--- src/rtl/prio_arb_encoder.sv ---
// Registered priority arbiter: snapshots a request vector and drains it one
// grant per cycle over valid/ready, in fixed (MSB-first) or round-robin order.
module prio_arb_encoder #(
   parameter int N = 8,
   parameter int W = $clog2(N)
) (
   input  logic         clk,
   input  logic         rst,
   input  logic [N-1:0] req,
   input  logic         mode,
   output logic         out_valid,
   input  logic         out_ready,
   output logic [W-1:0] out_idx,
   output logic [N-1:0] out_onehot,
   output logic         busy
);

   typedef enum logic {IDLE, BUSY} state_t;

   state_t       state;
   logic [N-1:0] snap;
   logic         mode_q;
   logic [W-1:0] ptr;

   logic [W-1:0]   fix_idx;
   logic [W-1:0]   rr_off;
   logic [W:0]     rr_sum;
   logic [W-1:0]   rr_idx;
   logic [W-1:0]   sel_idx;
   logic [W-1:0]   ptr_next;
   logic [2*N-1:0] dbl_shift;
   logic [N-1:0]   rot;
   logic           xfer;

   // Highest set bit wins: the last assignment in an ascending scan.
   always_comb begin
      fix_idx = '0;
      for (int j = 0; j < N; j++) begin
         if (snap[j]) fix_idx = W'(j);
      end
   end

   // Rotate snap so that bit 0 of rot is snap[ptr]; the lowest set bit of rot
   // is then the first request at or above ptr with wrap-around.
   always_comb begin
      dbl_shift = {snap, snap} >> ptr;
      rot       = dbl_shift[N-1:0];
      rr_off    = '0;
      for (int k = N - 1; k >= 0; k--) begin
         if (rot[k]) rr_off = W'(k);
      end
      rr_sum = {1'b0, ptr} + {1'b0, rr_off};
      if (rr_sum >= (W+1)'(N)) rr_sum = rr_sum - (W+1)'(N);
      rr_idx = rr_sum[W-1:0];
   end

   assign sel_idx  = mode_q ? rr_idx : fix_idx;
   assign ptr_next = (sel_idx == W'(N - 1)) ? '0 : sel_idx + W'(1);

   assign busy      = (state == BUSY);
   assign out_valid = busy;
   assign out_idx   = busy ? sel_idx : '0;
   assign xfer      = busy && out_ready;

   generate
      for (genvar gi = 0; gi < N; gi++) begin : g_onehot
         assign out_onehot[gi] = busy && (sel_idx == W'(gi));
      end
   endgenerate

   always_ff @(posedge clk or posedge rst) begin
      if (rst) begin
         state  <= IDLE;
         snap   <= '0;
         mode_q <= 1'b0;
         ptr    <= '0;
      end else begin
         case (state)
            IDLE: begin
               if (req != '0) begin
                  snap   <= req;
                  mode_q <= mode;
                  state  <= BUSY;
               end
            end
            BUSY: begin
               if (xfer) begin
                  snap <= snap & ~out_onehot;
                  if (mode_q) ptr <= ptr_next;
                  if ((snap & ~out_onehot) == '0) state <= IDLE;
               end
            end
            default: state <= IDLE;
         endcase
      end
   end

endmodule

--- config.mk ---
export PLATFORM = ihp-sg13g2
export DESIGN_NAME = prio_arb_encoder
export DESIGN_NICKNAME = d
export VERILOG_FILES = /design/src/rtl/prio_arb_encoder.sv
export SDC_FILE = /design/constraint.sdc
export NUM_CORES = 1
export LEC_CHECK = 0
export BUFFER_PORTS_ARGS = -buffer_cell sg13g2_buf_2
export CORE_MARGIN = 20
export CORE_UTILIZATION = 48
export CTS_BUF_LIST = sg13g2_buf_4 sg13g2_buf_8
export CTS_CLUSTER_DIAMETER = 60
export DETAILED_ROUTE_END_ITERATION = 10
export GPL_ROUTABILITY_DRIVEN = 0
export HOLD_SLACK_MARGIN = 0.1
export PLACE_DENSITY_LB_ADDON = 0.12
export SYNTH_ARGS = -nofsm -noshare
export SYNTH_HDL_FRONTEND = slang
export SYNTH_SLANG_ARGS = --single-unit
--- constraint.sdc ---
create_clock -name clk -period 2.8 [get_ports clk]
set_input_delay 0.14 -clock clk [delete_from_list [all_inputs] [get_ports clk]]
set_output_delay 0.14 -clock clk [all_outputs]
set_load 0.05 [all_outputs]
==> impl_metrics.env, run 1 <==
export IMPL_die_h_um=129
export IMPL_crit_required_ps=2660
export IMPL_die_w_um=129
export IMPL_grt_busiest_layer="Metal2"
export IMPL_worst_setup_path_start_kind="flop"
export IMPL_r2r_start="ptr[0]"
export IMPL_rows=22
export IMPL_finClkSkew_ps=5.69
export IMPL_antenna_found_initial=0
export IMPL_grt_max_degree=9
export IMPL_nNetsFinal=350
export IMPL_grtUsagemetal2=0.183
export IMPL_tns_ps=0
export IMPL_metal3WireLength_mm=4.46
export IMPL_final_setup_viol_count=0
export IMPL_tap_cells=0
export IMPL_max_freq_mhz=397
export IMPL_crit_type="reg2out"
export IMPL_cts_setup_buffers=0
export IMPL_ys_seq_elements=13
export IMPL_crit_path_start="ptr[0]"
export IMPL_start_util=0.515
export IMPL_cts_buffer_depth=2
export IMPL_viasPerCell=7.11
export IMPL_fillers=465
export IMPL_portBuffers=24
export IMPL_end_kind="output pin"
export IMPL_numClockSinks=13
export IMPL_syn_cell_area_mm2=0.00378
export IMPL_gr_total_overflow=0
export IMPL_grt_usage=0.0773
export IMPL_ys_seq_area_frac=0.168
export IMPL_cp_endpoint="out_onehot[5]"
export IMPL_drtIter0Drc=130
export IMPL_ctsRootBufferMaster="buf_4"
export IMPL_drv_fanout=0
export IMPL_gr_usage_metal4=0
export IMPL_post_route_period_util=0.901
export IMPL_final_antenna_net_count=0
export IMPL_crit_arrival_ps=2380
export IMPL_syn_area_per_cell_um2=12.4
export IMPL_cts_resized=0
export IMPL_min_path_cells=3
export IMPL_area_growth_pct=3.45
export IMPL_max_cap_violations=0
export IMPL_core_area_mm2=0.00734
export IMPL_hp_class="in2reg"
export IMPL_wl_metal2_mm=4.44
export IMPL_firstDrtPassIters=4
export IMPL_ys_flop_type="dfrbpq_1"
export IMPL_worst_r2r_cell_count=11
export IMPL_grt_pass1_vias=2319
export IMPL_synth_nets=317
export IMPL_dieArea_mm2=0.0166
export IMPL_cts_tree="built"
export IMPL_drt_wl_total_mm=9.23
export IMPL_h_tree_depth=1
export IMPL_wl_per_cell_um=27.4
export IMPL_vias=2397
export IMPL_tightest_slew_ps=540
export IMPL_worstPathMaxFanout=8
export IMPL_io_pins=25
export IMPL_rsz0062_at_grt="false"
export IMPL_hold_viol_final=0
export IMPL_synthCells=305
export IMPL_use_metal3=0.132
export IMPL_worstReg2RegEnd="snap[6]"
export IMPL_hold_buffers=0
export IMPL_remaining_drc_errors=0
export IMPL_slew_headroom=0.785
export IMPL_drv_slew=0
export IMPL_clk_latency_ps=180
export IMPL_clk_pin_slew_ps=50
export IMPL_dpl_hpwl_mm=7.65
export IMPL_antenna_cells=0
export IMPL_drive_gt1_frac=0.125
export IMPL_status="completed"
export IMPL_grt_pass1_wl_mm=14.5
export IMPL_routed_wl_metal4_um=329
export IMPL_synth_distinct_cells=36
export IMPL_cts_buffers_inserted=3
export IMPL_synth_warnings=1
export IMPL_post_route_min_period_ps=2520
export IMPL_reg2reg_slack_ps=440
[synth_stat cells, types with 5 or more instances]
cell      count  area share
inv_1        16       0.023
buf_1         9       0.017
a22oi_1      16       0.046
or2_1         6       0.014
nand2_1      20       0.038
nor2_1       28       0.054
mux2_2        8       0.042
nand3_1      18       0.043
mux2_1       10       0.048
nand2b_1     17       0.041
and2_1       14       0.034
nand4_1       6       0.017
nor3_1       12       0.029
buf_2         6       0.014
dfrbpq_1     13        0.17
o21ai_1      23       0.055
a21oi_1      25       0.060
nor4_1        9       0.026
a221oi_1      7       0.027
mux4_1        5       0.050
[how the worst min path moves through the flow]
stage,from,to,slack [ps]
2_1_floorplan,mode,mode_q,240
5_1_grt,mode,mode_q,130
6_report,mode,mode_q,120
3_5_place_dp,mode,mode_q,310
4_1_cts,mode,mode_q,120
3_3_place_gp,ptr[2],ptr[2],310
[sequential cells by signal, indices dropped and copies added, names as in the netlist]
| signal | cells |
|---|---|
| ptr | 3 |
| snap | 8 |
| busy | 1 |
| mode_q | 1 |
[logic make-up (layout without fill, tap and decap cells)]
logic type | Yosys count | in the layout | synth area share
AND/OR/NAND/NOR | 149 | 149 | 0.364
flip-flops | 13 | 13 | 0.168
buffers and inverters | 43 | 75 | 0.118
AO/OA/AOI/OAI | 75 | 75 | 0.201
multiplexers | 23 | 23 | 0.140
XOR/XNOR | 2 | 2 | 0.00767
[placed cells by master, fill, tap and decap left out, types with 2 or more instances in the layout]
master / count
inv_2: 3
nand4_1: 6
inv_1: 17
a221oi_1: 7
buf_4: 3
o21ai_1: 23
nand2b_1: 17
or2_1: 6
nor3_1: 12
buf_1: 28
nand3_1: 18
nor2_1: 28
or4_1: 3
mux2_2: 8
buf_2: 24
and4_1: 2
and2_1: 14
nor4_1: 9
nor2b_1: 2
xnor2_1: 2
mux4_1: 5
a21oi_1: 25
dfrbpq_1: 13
a22oi_1: 16
mux2_1: 10
nand3b_1: 2
nand2_1: 20
or3_1: 3
and3_1: 3
a21o_1: 4
[final cells by class]
| cell class | instances | area [um2] | area share |
|---|---|---|---|
| sequential | 13 | 637 | 0.163 |
| clock inverter | 1 | 5.44 | 0.00139 |
| clock buffer | 3 | 43.5 | 0.0111 |
| inverter | 19 | 109 | 0.0278 |
| timing repair buffer | 52 | 421 | 0.108 |
| multi-input combinational | 249 | 2700 | 0.690 |
[critical path: stages (launching register included)]
cell and delay [ps]:
dfrbpq_1 290, buf_1 230, inv_2 150, mux2_1 170, mux4_1 200, o21ai_1 160, nand4_1 270, a21o_1 210
nor3_2 220, nand2b_2 90, inv_1 60, buf_2 150
[through the flow]
step                      utilization  setup WS [ps]  std cells  instance area [um2]  hold slack [ps]
after floorplan                     -            551        305                 3780              236
after global placement          0.526            484        333                 3870              307
after detailed placement        0.526            494        333                 3870              314
after CTS                       0.533            293        337                 3920              121
after global routing            0.533            119        337                 3920              135
final                           0.533            279        337                 3920              124
[metal layers]
metal / vias up / share of wire
Metal1: 1177 / -
Metal3: 70 / 0.48
Metal2: 1150 / 0.48
Metal5: - / 0
Metal4: 0 / 0.036
Power of run 1 is left out: the tool's default activity adds up to more than one toggle a clock period on the data nets, which glitch-free logic cannot reach.
==> run 2: changes to the inputs <==
--- a/config.mk
+++ b/config.mk
@@ -5,7 +5,9 @@
 export SDC_FILE = /design/constraint.sdc
 export NUM_CORES = 1
 export LEC_CHECK = 0
-export BUFFER_PORTS_ARGS = -buffer_cell sg13g2_buf_2
+export BUFFER_PORTS_ARGS = -buffer_cell sg13g2_buf_1
+export CELL_PAD_IN_SITES_DETAIL_PLACEMENT = 1
+export CELL_PAD_IN_SITES_GLOBAL_PLACEMENT = 1
 export CORE_MARGIN = 20
 export CORE_UTILIZATION = 48
 export CTS_BUF_LIST = sg13g2_buf_4 sg13g2_buf_8
==> impl_metrics.env, run 2 (synthesis results as in run 1) <==
export IMPL_reg_largest_list="snap (8), ptr (3)"
export IMPL_max_cap_violations=0
export IMPL_ctsRootBufferMaster="buf_4"
export IMPL_cts_setup_buffers=0
export IMPL_grt_pass1_wl_mm=15.6
export IMPL_max_freq_mhz=383
export IMPL_nNetsFinal=349
export IMPL_fillers=585
export IMPL_top_register="snap"
export IMPL_post_route_util=0.526
export IMPL_drive_gt1_frac=0.0536
export IMPL_remaining_drc_errors=0
export IMPL_wl_metal2_mm=4.80
export IMPL_antenna_found_initial=0
export IMPL_slew_headroom=0.765
export IMPL_firstDrtPassIters=4
export IMPL_dpl_hpwl_mm=8.36
export IMPL_core_area_mm2=0.00734
export IMPL_io_pins=25
export IMPL_wl_per_cell_um=29.9
export IMPL_tightest_slew_ps=590
export IMPL_final_setup_viol_count=0
export IMPL_drv_fanout=0
export IMPL_worst_r2r_cell_count=11
export IMPL_min_path_cells=3
export IMPL_hold_buffers=0
export IMPL_drt_wl_total_mm=10.1
export IMPL_crit_type="reg2out"
export IMPL_drtIter0Drc=89
export IMPL_dieArea_mm2=0.0166
export IMPL_crit_arrival_ps=2470
export IMPL_post_route_period_util=0.932
export IMPL_largest_register_ffs=8
export IMPL_pre_cts_slack_ps=435
export IMPL_routed_wl_metal4_um=703
export IMPL_hold_viol_final=0
export IMPL_numClockSinks=13
export IMPL_worst_setup_path_start_kind="flop"
export IMPL_start_util=0.515
export IMPL_fin_cells=336
export IMPL_cts_buffers_inserted=3
export IMPL_fin_ws_ps=189
export IMPL_gr_total_overflow=0
export IMPL_tns_ps=0
export IMPL_drv_slew=0
export IMPL_h_tree_depth=1
export IMPL_post_route_min_period_ps=2610
export IMPL_antenna_cells=0
export IMPL_worstPathMaxFanout=7
export IMPL_grt_usage=0.0844
export IMPL_cts_tree="built"
export IMPL_dp_cells=332
export IMPL_clk_latency_ps=180
export IMPL_vias=2377
export IMPL_die_w_um=129
export IMPL_end_kind="output pin"
export IMPL_cts_resized=0
export IMPL_die_h_um=129
export IMPL_viasPerCell=7.07
export IMPL_final_antenna_net_count=0
export IMPL_hp_class="in2reg"
export IMPL_final_common_cell="buf_1"
export IMPL_area_growth_pct=2.11
export IMPL_status="completed"
export IMPL_metal3WireLength_mm=4.55
export IMPL_cts_buffer_depth=2
export IMPL_final_cell_mix="buf_1 (51), nor2_1 (28), a21oi_1 (25)"
export IMPL_finClkSkew_ps=5.02
export IMPL_rsz0062_at_grt="false"
export IMPL_portBuffers=24
export IMPL_grt_pass1_vias=2403
export IMPL_crit_required_ps=2660
export IMPL_tap_cells=0
export IMPL_rows=22
export IMPL_grt_max_degree=9
export IMPL_clk_pin_slew_ps=50
## run 2: per-stage QoR
stage          hold slack (ps)  area [um2]
3_5_place_dp               304        3820
4_1_cts                    113        3860
3_3_place_gp               299        3820
5_1_grt                    124        3860
6_report                   114        3860
2_1_floorplan              236        3780
## run 2: layout make-up
type	instances	area [um2]	share of cell area
multi-input combinational	249	2700	0.699
inverter	19	109	0.0282
sequential	13	637	0.165
clock inverter	1	5.44	0.00141
timing repair buffer	51	370	0.0958
clock buffer	3	43.5	0.0113
## run 2: critical path, cell delays in order (launching register included)
cell,delay (ps)
dfrbpq_1,300
buf_1,220
mux2_1,220
mux2_2,150
nor4_1,150
o21ai_1,240
a221oi_1,320
a21o_1,150
o21ai_1,120
nand2b_2,150
inv_1,50
buf_1,220
## run 2: layer usage
layer | GRT usage | part of all wire
Metal2 | 0.209 | 0.48
Metal3 | 0.136 | 0.45
Metal4 | 0.000862 | 0.070
Metal5 | 0 | 0
## run 2: path summary, 6_finish.rpt
kind	from	slack, ps	endpoint
worst max-delay path	ptr[2]	190	out_onehot[5]
worst min-delay path	mode	110	mode_q
worst max register to register	ptr[2]	390	busy
worst min register to register	snap[3]	340	snap[3]
max in group asynchronous	rst	2210	ptr[0]
min in group asynchronous	rst	320	snap[2]
Power of run 2 is left out for the same reason.
